### src/rtl/color_sensor_pkg.sv
// Shared types and constants for the colour-sensor scan controller.
package color_sensor_pkg;

  localparam logic [1:0] FILT_RED   = 2'b00;
  localparam logic [1:0] FILT_GREEN = 2'b11;
  localparam logic [1:0] FILT_BLUE  = 2'b01;
  localparam logic [1:0] FILT_CLEAR = 2'b10;

  typedef enum logic [1:0] {
    StIdle,
    StSettle,
    StGate,
    StCommit
  } state_e;

  // Scan order is the numeric order of this type.
  typedef enum logic [1:0] {
    ChRed,
    ChGreen,
    ChBlue,
    ChClear
  } chan_e;

  function automatic logic [1:0] filt_code(input chan_e ch);
    logic [1:0] code;
    unique case (ch)
      ChRed:   code = FILT_RED;
      ChGreen: code = FILT_GREEN;
      ChBlue:  code = FILT_BLUE;
      ChClear: code = FILT_CLEAR;
    endcase
    return code;
  endfunction

endpackage

### src/rtl/edge_counter.sv
// Synchronises the sensor frequency output and counts its rising edges with saturation.
// count/sat present the next-state value, so an edge seen this cycle is already included.
module edge_counter #(
  parameter int unsigned CNT_W = 16
) (
  input  logic             clk,
  input  logic             reset,
  input  logic             clr,
  input  logic             en,
  input  logic             sensor,
  output logic [CNT_W-1:0] count,
  output logic             sat
);

  logic             sync1_q, sync2_q, prev_q;
  logic             rise;
  logic [CNT_W-1:0] cnt_q, cnt_d;
  logic             sat_q, sat_d;

  assign rise = sync2_q & ~prev_q;

  always_comb begin
    cnt_d = cnt_q;
    sat_d = sat_q;
    if (clr) begin
      cnt_d = '0;
      sat_d = 1'b0;
    end else if (en && rise) begin
      if (&cnt_q) begin
        sat_d = 1'b1;
      end else begin
        cnt_d = cnt_q + 1'b1;
      end
    end
  end

  always_ff @(posedge clk) begin
    if (!reset) begin
      sync1_q <= 1'b0;
      sync2_q <= 1'b0;
      prev_q  <= 1'b0;
      cnt_q   <= '0;
      sat_q   <= 1'b0;
    end else begin
      sync1_q <= sensor;
      sync2_q <= sync1_q;
      prev_q  <= sync2_q;
      cnt_q   <= cnt_d;
      sat_q   <= sat_d;
    end
  end

  assign count = cnt_d;
  assign sat   = sat_d;

endmodule

### src/rtl/color_scan_ctrl.sv
// Steps the sensor filter through R,G,B,C, gates edge counts per channel and
// publishes the four counts with a one-cycle done pulse.
module color_scan_ctrl
  import color_sensor_pkg::*;
#(
  parameter int unsigned SETTLE_CYC = 1000,
  parameter int unsigned GATE_CYC   = 100000,
  parameter int unsigned CNT_W      = 16
) (
  input  logic             clk,
  input  logic             reset,
  input  logic             start,
  input  logic             continuous,
  input  logic [1:0]       scale,
  input  logic             sensor,
  output logic [1:0]       scale_sel,
  output logic [1:0]       filter_sel,
  output logic             sensor_oe_n,
  output logic             busy,
  output logic             done,
  output logic [CNT_W-1:0] red,
  output logic [CNT_W-1:0] green,
  output logic [CNT_W-1:0] blue,
  output logic [CNT_W-1:0] clear,
  output logic [3:0]       overflow
);

  localparam int unsigned TMAX = (SETTLE_CYC > GATE_CYC) ? SETTLE_CYC : GATE_CYC;
  localparam int unsigned TW   = (TMAX > 1) ? $clog2(TMAX) : 1;
  localparam logic [TW-1:0] SETTLE_LAST = TW'(SETTLE_CYC - 1);
  localparam logic [TW-1:0] GATE_LAST   = TW'(GATE_CYC - 1);

  state_e           state;
  chan_e            chan;
  logic [1:0]       chan_idx_nx;
  logic [TW-1:0]    timer;
  logic [CNT_W-1:0] work_r, work_g, work_b;
  logic [2:0]       work_ov;
  logic [CNT_W-1:0] ec_count;
  logic             ec_sat, ec_clr, ec_en;
  logic             launch;

  assign ec_en       = (state == StGate);
  assign ec_clr      = (state != StGate);
  assign chan_idx_nx = chan + 2'd1;
  assign launch      = ((state == StIdle) && start) || ((state == StCommit) && continuous);

  edge_counter #(
    .CNT_W(CNT_W)
  ) u_edge_counter (
    .clk   (clk),
    .reset (reset),
    .clr   (ec_clr),
    .en    (ec_en),
    .sensor(sensor),
    .count (ec_count),
    .sat   (ec_sat)
  );

  always_ff @(posedge clk) begin
    if (!reset) begin
      state       <= StIdle;
      chan        <= ChRed;
      timer       <= '0;
      filter_sel  <= FILT_RED;
      scale_sel   <= 2'b00;
      sensor_oe_n <= 1'b1;
      busy        <= 1'b0;
      done        <= 1'b0;
      red         <= '0;
      green       <= '0;
      blue        <= '0;
      clear       <= '0;
      overflow    <= '0;
      work_r      <= '0;
      work_g      <= '0;
      work_b      <= '0;
      work_ov     <= '0;
    end else begin
      done <= 1'b0;
      if (launch) begin
        state       <= StSettle;
        chan        <= ChRed;
        timer       <= '0;
        filter_sel  <= FILT_RED;
        scale_sel   <= scale;
        sensor_oe_n <= 1'b0;
        busy        <= 1'b1;
        work_r      <= '0;
        work_g      <= '0;
        work_b      <= '0;
        work_ov     <= '0;
      end else begin
        unique case (state)
          StIdle: begin
            scale_sel   <= 2'b00;
            sensor_oe_n <= 1'b1;
            busy        <= 1'b0;
          end
          StSettle: begin
            if (timer == SETTLE_LAST) begin
              timer <= '0;
              state <= StGate;
            end else begin
              timer <= timer + 1'b1;
            end
          end
          StGate: begin
            if (timer == GATE_LAST) begin
              timer <= '0;
              // ec_count already includes an edge arriving in this final cycle.
              unique case (chan)
                ChRed:   begin work_r <= ec_count; work_ov[0] <= ec_sat; end
                ChGreen: begin work_g <= ec_count; work_ov[1] <= ec_sat; end
                ChBlue:  begin work_b <= ec_count; work_ov[2] <= ec_sat; end
                ChClear: begin
                  red      <= work_r;
                  green    <= work_g;
                  blue     <= work_b;
                  clear    <= ec_count;
                  overflow <= {ec_sat, work_ov};
                  done     <= 1'b1;
                end
              endcase
              if (chan == ChClear) begin
                state <= StCommit;
              end else begin
                chan       <= chan_e'(chan_idx_nx);
                filter_sel <= filt_code(chan_e'(chan_idx_nx));
                state      <= StSettle;
              end
            end else begin
              timer <= timer + 1'b1;
            end
          end
          StCommit: begin
            state       <= StIdle;
            scale_sel   <= 2'b00;
            sensor_oe_n <= 1'b1;
            busy        <= 1'b0;
          end
        endcase
      end
    end
  end

endmodule

### config.mk
export PLATFORM = ihp-sg13g2
export DESIGN_NAME = color_scan_ctrl
export DESIGN_NICKNAME = d
export VERILOG_FILES = /design/src/rtl/color_sensor_pkg.sv /design/src/rtl/edge_counter.sv /design/src/rtl/color_scan_ctrl.sv
export SDC_FILE = /design/constraint.sdc
export NUM_CORES = 1
export LEC_CHECK = 0
export BUFFER_PORTS_ARGS = -buffer_cell sg13g2_buf_2
export CAP_MARGIN = 10
export CORE_ASPECT_RATIO = 2
export CORE_MARGIN = 20
export CORE_UTILIZATION = 60
export CTS_BUF_LIST = sg13g2_buf_8
export DETAILED_ROUTE_END_ITERATION = 8
export PLACE_DENSITY_LB_ADDON = 0.12
export SETUP_SLACK_MARGIN = 0.02
export SYNTH_ARGS = -nofsm -noshare
export SYNTH_HDL_FRONTEND = slang
export SYNTH_SLANG_ARGS = --single-unit
### constraint.sdc
create_clock -name clk -period 1.75 [get_ports clk]
set_input_delay 0.175 -clock clk [delete_from_list [all_inputs] [get_ports clk]]
set_output_delay 0.175 -clock clk [all_outputs]
set_load 0.05 [all_outputs]
# Yosys cells after proc, flatten, opt, wreduce, memory -nomap -nowiden
# Index checks and enable logic that the tools add are counted.
[op_classes]
addsub = 3
eq_ne = 16
muxes = 22
bitwise = 7
n_reduce_logical = 22
[op_table]
columns = ["op", "count"]
rows = [
  ["two-way mux 16 bit", 3],
  ["two-way mux 17 bit", 2],
  ["one-hot mux 17 bit (2 select lines)", 1],
  ["AND reduction 3 bit", 6],
  ["adder 17 x 1 -> 17 bit, second input constant", 1],
  ["equality test 17 x 10 -> 1 bit, second input constant", 1],
  ["equality test 17 bit, second input constant", 1],
  ["adder 16 x 1 -> 16 bit, second input constant", 1],
  ["AND reduction 16 bit", 1],
  ["equality test 2 bit, second input constant", 6],
  ["two-way mux 2 bit", 5],
  ["two-way mux 1 bit", 9],
  ["one-hot mux 2 bit (4 select lines)", 1],
  ["equality test 2 x 1 -> 1 bit, second input constant", 3],
  ["zero test 2 bit", 3],
  ["!= test 2 bit, second input constant", 3],
  ["!= test 3 bit, second input constant", 2],
  ["NOT 1 bit", 6],
  ["one-hot mux 2 bit (3 select lines)", 1],
  ["AND reduction 4 bit", 1],
  ["nonzero test 2 bit", 2],
  ["nonzero test 4 bit", 1],
  ["OR reduction 2 bit", 2],
  ["OR reduction 4 bit", 1],
  ["other kinds (5)", 7],
]
[word_totals]
regBits = 167
out_inout_bits = 75
elab_cells = 95

# Depth between registers and ports, before layout
# Gate-level depths: netlist of the first run.
[depth]
ltp_word = 5
mapped_depth = 10

# Modules after synthesis
# A second synthesis of the first run with hierarchy kept.
[hier_totals]
hier_cells = 737
hier_area_um2 = 13941.8
[by_module_without_submodules]
columns = ["module", "instances", "cells_each", "area_each_um2"]
rows = [
  ["color_scan_ctrl", 1, 609, 11915.1],
  ["edge_counter", 1, 128, 2026.7],
]

# Worst setup path before layout of the first run
# No wires, ideal clock.
[synth_path]
kind = "register to register"
startpoint = "register timer[12]"
endpoint = "register work_g[0]"
arrival_ns = 1.206
path_slack_ns = 0.419
path_stages_with_launch = 8
path_buffers = 2
synth_period_minus_slack_ns = 1.331
path_cell_list = "dfrbpq_1 > nor4_2 > nand2_2 > buf_8 > nor4_2 > buf_8 > nand3_1 > a21oi_2"
[synth_between]
elab_chain_cells = 2
[synth_lines]
columns = ["item", "line", "rtl"]
rows = [
  ["start: declaration", "color_scan_ctrl.sv:36", "logic [TW-1:0] timer;"],
  ["start signal: assignment", "color_scan_ctrl.sv:105", "timer <= timer + 1'b1;"],
  ["start signal: assignment", "color_scan_ctrl.sv:133", "timer <= timer + 1'b1;"],
  ["equality test 17 bit", "color_scan_ctrl.sv:109", "if (timer == GATE_LAST) begin"],
  ["AND reduction 3 bit (no line)", "n/a", ""],
  ["end signal: assignment", "color_scan_ctrl.sv:114", "ChGreen: begin work_g <= ec_count; work_ov[1] <= ec_sat; end"],
  ["end: declaration", "color_scan_ctrl.sv:37", "logic [CNT_W-1:0] work_r, work_g, work_b;"],
]
# Every way passes these cells.
# A chain may end at the register's enable or synchronous reset.

# Final worst setup path of the first run
[layout_path]
startpoint = "register u_edge_counter.cnt_q[1]"
endpoint = "register clear[6]"
[layout_between]
elab_chain_cells = 4
[layout_lines]
columns = ["item", "line", "rtl"]
rows = [
  ["start: declaration", "edge_counter.sv:17", "logic [CNT_W-1:0] cnt_q, cnt_d;"],
  ["start signal: assignment", "edge_counter.sv:48", "cnt_q <= cnt_d;"],
  ["adder 16 x 1 -> 16 bit or AND reduction 16 bit (tied branches)", "edge_counter.sv:32, edge_counter.sv:29", ""],
  ["two-way mux 16 bit *", "edge_counter.sv:29", "if (&cnt_q) begin"],
  ["two-way mux 16 bit *", "edge_counter.sv:28", "end else if (en && rise) begin"],
  ["two-way mux 16 bit *", "edge_counter.sv:25", "if (clr) begin"],
  ["end signal: assignment", "color_scan_ctrl.sv:120", "clear <= ec_count;"],
  ["end: declaration", "color_scan_ctrl.sv:24", "output logic [CNT_W-1:0] clear,"],
]
# Every way passes the cells marked *; elsewhere a longest branch is shown, timed or not.

==> flow_summary_export.csv, run 1 <==
group,metric,value,unit
status,status,"finished, violations left",
status,violations,"fanout limit",
clock_network,cts_hold_buf,0,
route,wl_per_cell,24.34,um
sta,fin_crit_sh,92.04,%
yosys,avgSynthCellArea,17.51,um^2
die,ios,82,
clock_network,cts_root_buffer,"buf_8",
placed_design,dp.cells,1080,
clock_network,cts.sinks,166,
global_routing,antenna_found_initial,0,
yosys,synth_cell_types,35,
sta,worst_pin_slew,0.4057,ns
worst_setup_path,crit_arrival,1.78,ns
job,maxCapViolCount,0,
power,max-vdd-ir-drop,7.617,mV
sta,setup_viol,0,
yosys,synth-simple-area-share,20.54,%
clock_network,clock_latency,0.30,ns
worst_setup_path,start_kind,"register",
sta,hold_ws,0.02760,ns
sta,post-route-min-period,1.611,ns
yosys,netlist_area,13940,um^2
placed_design,portBuffers,81,
yosys,ys_seq_area_share,58.35,%
die,nWellTaps,0,
cells_and_area,area_growth,24.46,%
route,drtAntennaViolNets,0,
sta,hold_viol_final,0,
worst_setup_path,cp_max_fo,6,
worst_setup_path,cp-end-kind,"register",
cells_and_area,drive_above_1_share,15.28,%
yosys,synth_compound_area_share,13.19,%
clock_network,numCtsBuffers,49,
route,metal3_length,9824,um
yosys,synth_comb_area_leader,"simple AND/OR/NAND/NOR gates",
cells_and_area,layout.nets,1142,
cells_and_area,fin_cells,1139,
route,drc_errors,0,
sta,max_clock_freq,620.8,MHz
route,drt_iter0_markers,380,
clock_network,path_clk_slew,0.03,ns
placed_design,pre_cts_ws,0.1547,ns
cells_and_area,antenna_cells,0,
worst_setup_path,required,1.92,ns
sta,slew_violations,0,
route,first_pass_iters,5,
worst_setup_path,crit_type,"reg -> reg",
placed_design,place_congestion,0.5883,
sta,drv_fanout,1,
power,p_leak,423.4,nW
global_routing,grt_max_degree,17,
sta,rsz0062_at_grt,"false",
placed_design,dp_hpwl,21310,um
yosys,synthXorXnorAreaFrac,2.396,%
die,dieHeight,255.5,um
yosys,netlist_instances,796,
power,pwr_density_cell,488.3,nW/um^2
yosys,synth.area.mux_share,0,%
clock_network,cts.path.max_buffers,3,
sta,fin_tns_setup,0,ns
route,vias_per_cell,5.685,
sta,worst_clock_skew,0.009918,ns
die,rows,56,
die,die-area,37760,um^2
route,metal4_length,2146,um
global_routing,gr-total-overflow,0,
sta,slew_headroom,83.82,%
sta,fin_ws,0.1393,ns
route,metal2_length,15750,um
die,initial_utilization,61.23,%
die,die_x,147.8,um
die,core_area,22760,um^2
global_routing,grt_first_pass_wirelength,42880,um
route,drt_wl_total,27730,um
clock_network,htree_levels,5,
clock_network,tritoncts,"done",
power,p_total,8.469,mW
yosys,ys_ff_latch,166,
route,vias,6475,
worst_hold_path,hold_path.class,"in -> reg",
global_routing,grt_pass1_vias,6402,
global_routing,grtUsageTotal,10.12,%
yosys,synth_warnings,1,
==> worst max-delay path, stage by stage (launching register included) <==
cell and delay (ns):
dfrbpq_1 0.23, nand3b_1 0.30, buf_1 0.20, nor4_1 0.22, xor2_1 0.32, o21ai_1 0.13
a21oi_1 0.09
==> registers in the layout, indices dropped and copies added, names as in the netlist <==
register,flops
blue,16
busy,1
chan,1
clear,16
done,1
filter_sel,2
green,16
overflow,4
red,16
scale_sel,2
sensor_oe_n,1
state,2
timer,17
u_edge_counter.cnt_q,16
u_edge_counter.prev_q,1
u_edge_counter.sat_q,1
u_edge_counter.sync1_q,1
u_edge_counter.sync2_q,1
work_b,16
work_g,16
work_ov,3
work_r,16
==> cells by family (layout without fill, tap and decap cells) <==
logic type                count (synthesis)  count (layout)
other                                     1             166
AOI/OAI and AO/OA                       196             196
and+or+nand+nor                         324             324
DFF                                     166             166
buffers and inverters                    86             264
xor gates and xnor gates                 23              23
==> final cells by class <==
class	count	area, um^2
Sequential cell	166	8132
Tie cell	166	1205
Inverter	19	103.4
Timing Repair Buffer	190	1678
Fill cell	1049	5414
Multi-Input combinational cell	543	5039
Clock inverter	6	32.66
Clock buffer	49	1156
==> cells in the mapped netlist, drive strengths merged <==
library cell    n  area, um^2
dfrbpq        166        8132
a21oi         128        1205
nand2         126       921.7
buf            66       644.1
o21ai          62       562.5
nor2           42       304.8
nand3          32       290.3
nand2b         31       281.2
nor4           20       283.0
inv            19       103.4
nor3           17       168.7
xnor2          15       217.7
and2           11       99.79
nand4          11       119.8
nor2b           9       85.28
and3            8       101.6
xor2            8       116.1
or2             6       54.43
or4             5       72.58
a22oi           4       43.39
and4            2       29.03
nand3b          2       25.40
or3             2       25.40
a21o            1       12.70
a221oi          1       14.52
dlygate4sd2     1       14.52
tiehi           1       7.258
==> path summary, 6_finish.rpt <==
kind / startpoint / to / slack (ns) / cells past startpoint
setup / recovery: u_edge_counter.cnt_q[1]$_SDFF_PN0_ / clear[6]$_SDFFE_PN0P_ / 0.14 / 6
hold / removal: sensor / u_edge_counter.sync1_q$_SDFF_PN0_ / 0.03 / 2
setup reg to reg: u_edge_counter.cnt_q[1]$_SDFF_PN0_ / clear[6]$_SDFFE_PN0P_ / 0.14 / 6
hold reg to reg: u_edge_counter.sync1_q$_SDFF_PN0_ / u_edge_counter.sync2_q$_SDFF_PN0_ / 0.26 / 1
==> cell usage in the layout (no fill, tap or decap), drive strengths merged <==
cell	instances
a21o	1
a21oi	128
a221oi	1
a22oi	4
and2	11
and3	8
and4	2
buf	239
dfrbpq	166
inv	25
nand2	126
nand2b	31
nand3	32
nand3b	2
nand4	11
nor2	42
nor2b	9
nor3	17
nor4	20
o21ai	62
or2	6
or3	2
or4	5
tiehi	166
xnor2	15
xor2	8
==> where the power goes <==
group          internal, mW  switching, mW  total [mW]
clock                  2.06           1.11        3.17
sequential             5.15        0.00499        5.15
combinational        0.0309          0.111       0.143
total                  7.24           1.23        8.47
==> per-layer routing <==
layer	up-vias	track usage [%]	part of all wire, %
Metal3	252	12.30	35
Metal5	-	0	0.014
Metal4	2	1.736	7.7
Metal2	2854	28.66	57
Metal1	3367	-	-
==> repair_timing <==
item / 4_1_cts / 5_1_grt
hold endpoints to repair: 0 / 0
gates resized for setup: 0 / 2
setup buffers: 0 / 4
endpoints found under the setup margin: 0 / 31
==> stage by stage <==
step | instance area (um^2) | utilization [%]
floorplan | 15130 | -
global placement | 16120 | 70.81
detailed placement | 16120 | 70.81
CTS | 17300 | 76.03
global route | 17350 | 76.21
finish | 17350 | 76.21
Power figures use the tool's default switching activity.
==> run 2, diff against run 1 <==
--- a/config.mk
+++ b/config.mk
@@ -9,7 +9,7 @@
 export CAP_MARGIN = 10
 export CORE_ASPECT_RATIO = 2
 export CORE_MARGIN = 20
-export CORE_UTILIZATION = 60
+export CORE_UTILIZATION = 55
 export CTS_BUF_LIST = sg13g2_buf_8
 export DETAILED_ROUTE_END_ITERATION = 8
 export PLACE_DENSITY_LB_ADDON = 0.12
==> run 2 against run 1 <==
Effect of this change:
- the run still ends with fanout limit unresolved
- register-to-register slack is essentially flat
- core utilization shrank 5.4 points
- sequential share of layout area shrank 0.25 points
- flip-flop and latch count unchanged
- combinational power barely moved
- clock skew decreased by 0.0035 ns
- sequential power is essentially flat
- critical path type unchanged
- die area up 7.1%
- first-iteration DRC count rose by 21%
==> flow_summary_export.csv, run 2 (synthesis gave the netlist of run 1 again) <==
group,metric,value,unit
worst_setup_path,slowest_delay,0.24,ns
placed_design,dp.cells,1084,
worst_setup_path,crit_chain,"nor4_2, nand2_2, buf_1, nor4_2, buf_8, buf_1, buf_1, o21ai_1, a21oi_1",
cells_and_area,area_growth,25.13,%
sta,fin_crit_sh,91.42,%
power,pwr_density_cell,485.7,nW/um^2
die,nWellTaps,0,
worst_setup_path,cpLargestDelayFamily,"simple AND/OR/NAND/NOR gates",
worst_setup_path,path_buf_inv,4,
cells_and_area,final_cell_mix,"166 x dfrbpq_1, 166 x tiehi, 124 x nand2_1",
sta,hold_ws,0.07114,ns
cells_and_area,final_core_util,70.81,%
route,drt_wl_total,28780,um
cells_and_area,drive_above_1_share,15.08,%
global_routing,grt_max_degree,17,
power,max-vdd-ir-drop,8.348,mV
sta,worst_pin_slew,0.3966,ns
job,maxCapViolCount,0,
clock_network,cts.path.max_buffers,3,
status,violations,"fanout limit",
die,die-area,40450,um^2
sta,hold_viol_final,0,
route,vias,6538,
cells_and_area,regMostFlops,"timer",
worst_setup_path,crit_arrival,1.77,ns
route,drt_iter0_markers,460,
clock_network,cts.sinks,166,
cells_and_area,layout.nets,1150,
worst_setup_path,cpMostUsedCell,"buf_1",
cells_and_area,n_fill_cell,1217,
global_routing,grt_first_pass_wirelength,44320,um
clock_network,clock_latency,0.30,ns
clock_network,htree_levels,5,
worst_setup_path,start_kind,"register",
sta,setup_viol,0,
sta,max_clock_freq,625.1,MHz
clock_network,path_clk_slew,0.03,ns
die,die_x,152.6,um
clock_network,cts_root_buffer,"buf_8",
cells_and_area,antenna_cells,0,
placed_design,dp_hpwl,22410,um
die,ios,82,
route,drtAntennaViolNets,0,
global_routing,grt_pass1_vias,6442,
sta,worst_clock_skew,0.006445,ns
worst_setup_path,cp_max_fo,8,
placed_design,pre_cts_ws,-0.05271,ns
cells_and_area,fin_cells,1147,
global_routing,grtUsageTotal,9.846,%
sta,drv_fanout,1,
route,vias_per_cell,5.700,
power,p_leak,530.2,nW
worst_setup_path,cpMaxStageDelayCell,"nor4_2",
worst_setup_path,required,1.92,ns
cells_and_area,largest_register_ffs,17,
clock_network,tritoncts,"done",
die,initial_utilization,56.59,%
sta,fin_ws,0.1502,ns
power,p_total,8.469,mW
route,drc_errors,0,
route,metal4_length,2451,um
route,wl_per_cell,25.09,um
sta,post-route-min-period,1.600,ns
placed_design,portBuffers,81,
die,dieHeight,265.1,um
worst_hold_path,hold_path.class,"in -> reg",
clock_network,numCtsBuffers,49,
status,status,"finished, violations left",
die,core_area,24630,um^2
sta,slew_violations,0,
global_routing,gr-total-overflow,0,
worst_setup_path,crit_type,"reg -> reg",
sta,rsz0062_at_grt,"false",
die,rows,58,
worst_setup_path,cp-end-kind,"register",
placed_design,place_congestion,0.5260,
route,metal3_length,10190,um
sta,slew_headroom,84.18,%
route,first_pass_iters,5,
route,metal2_length,16130,um
global_routing,antenna_found_initial,0,
## run 2: cell types whose count changed in the layout (fill, tap and decap cells not counted)
cell and delta:
buf_1 +8, buf_2 -3, buf_4 +1, buf_8 +1, dlygate4sd3_1 +1, nor2b_1 +1
nor2b_2 -1, nor4_1 -1, nor4_2 +1
## run 2: layout make-up
class | instances | area (um^2) | area share [%]
Tie cell | 166 | 1205 | 6.909
Timing Repair Buffer | 198 | 1764 | 10.11
Clock inverter | 6 | 32.66 | 0.1873
Clock buffer | 49 | 1156 | 6.628
Inverter | 19 | 103.4 | 0.5931
Multi-Input combinational cell | 543 | 5046 | 28.94
Sequential cell | 166 | 8132 | 46.63
## run 2: worst paths after layout
kind / start / endpoint / depth (start not counted) / slack [ns]
worst min register to register: u_edge_counter.sync1_q$_SDFF_PN0_ / u_edge_counter.sync2_q$_SDFF_PN0_ / 1 / 0.26
worst max-delay path: timer[12]$_SDFFE_PP0P_ / work_g[11]$_SDFFE_PP0P_ / 9 / 0.15
worst min-delay path: scale[0] / scale_sel[0]$_SDFFE_PN0P_ / 3 / 0.07
worst max register to register: timer[12]$_SDFFE_PP0P_ / work_g[11]$_SDFFE_PP0P_ / 9 / 0.15
## run 2: worst register-to-register path, stage delays in order, from the launching register on
cell and delay, ns:
dfrbpq_1 0.20, nor4_2 0.24, nand2_2 0.15, buf_1 0.11
nor4_2 0.20, buf_8 0.14, buf_1 0.14, buf_1 0.12
o21ai_1 0.08, a21oi_1 0.08
## run 2: timing repair
item	4_1_cts	5_1_grt
setup endpoints to repair	43	42
setup buffers	2	5
resized for setup	0	1
hold buffers	0	1
pin swaps	1	2
hold endpoints to repair	0	1
## run 2: through the flow
stage / setup TNS [ns] / instance area (um^2)
after floorplan: 0 / 15130
after global placement: -0.6812 / 16160
after detailed placement: -0.8967 / 16160
after CTS: 0 / 17370
after global routing: 0 / 17440
final: 0 / 17440
## run 2: routing by layer
layer	global-route usage, %	vias to the layer above	share of wire [%]
Metal4	1.689	4	8.5
Metal3	11.89	268	35
Metal1	-	3388	-
Metal5	0	-	0.0070
Metal2	28.19	2878	56
## run 2: report_power, final
part | switching (mW) | total [mW] | internal (mW)
Sequential | 0.00434 | 5.15 | 5.15
Clock | 1.12 | 3.18 | 2.06
Combinational | 0.111 | 0.140 | 0.0285
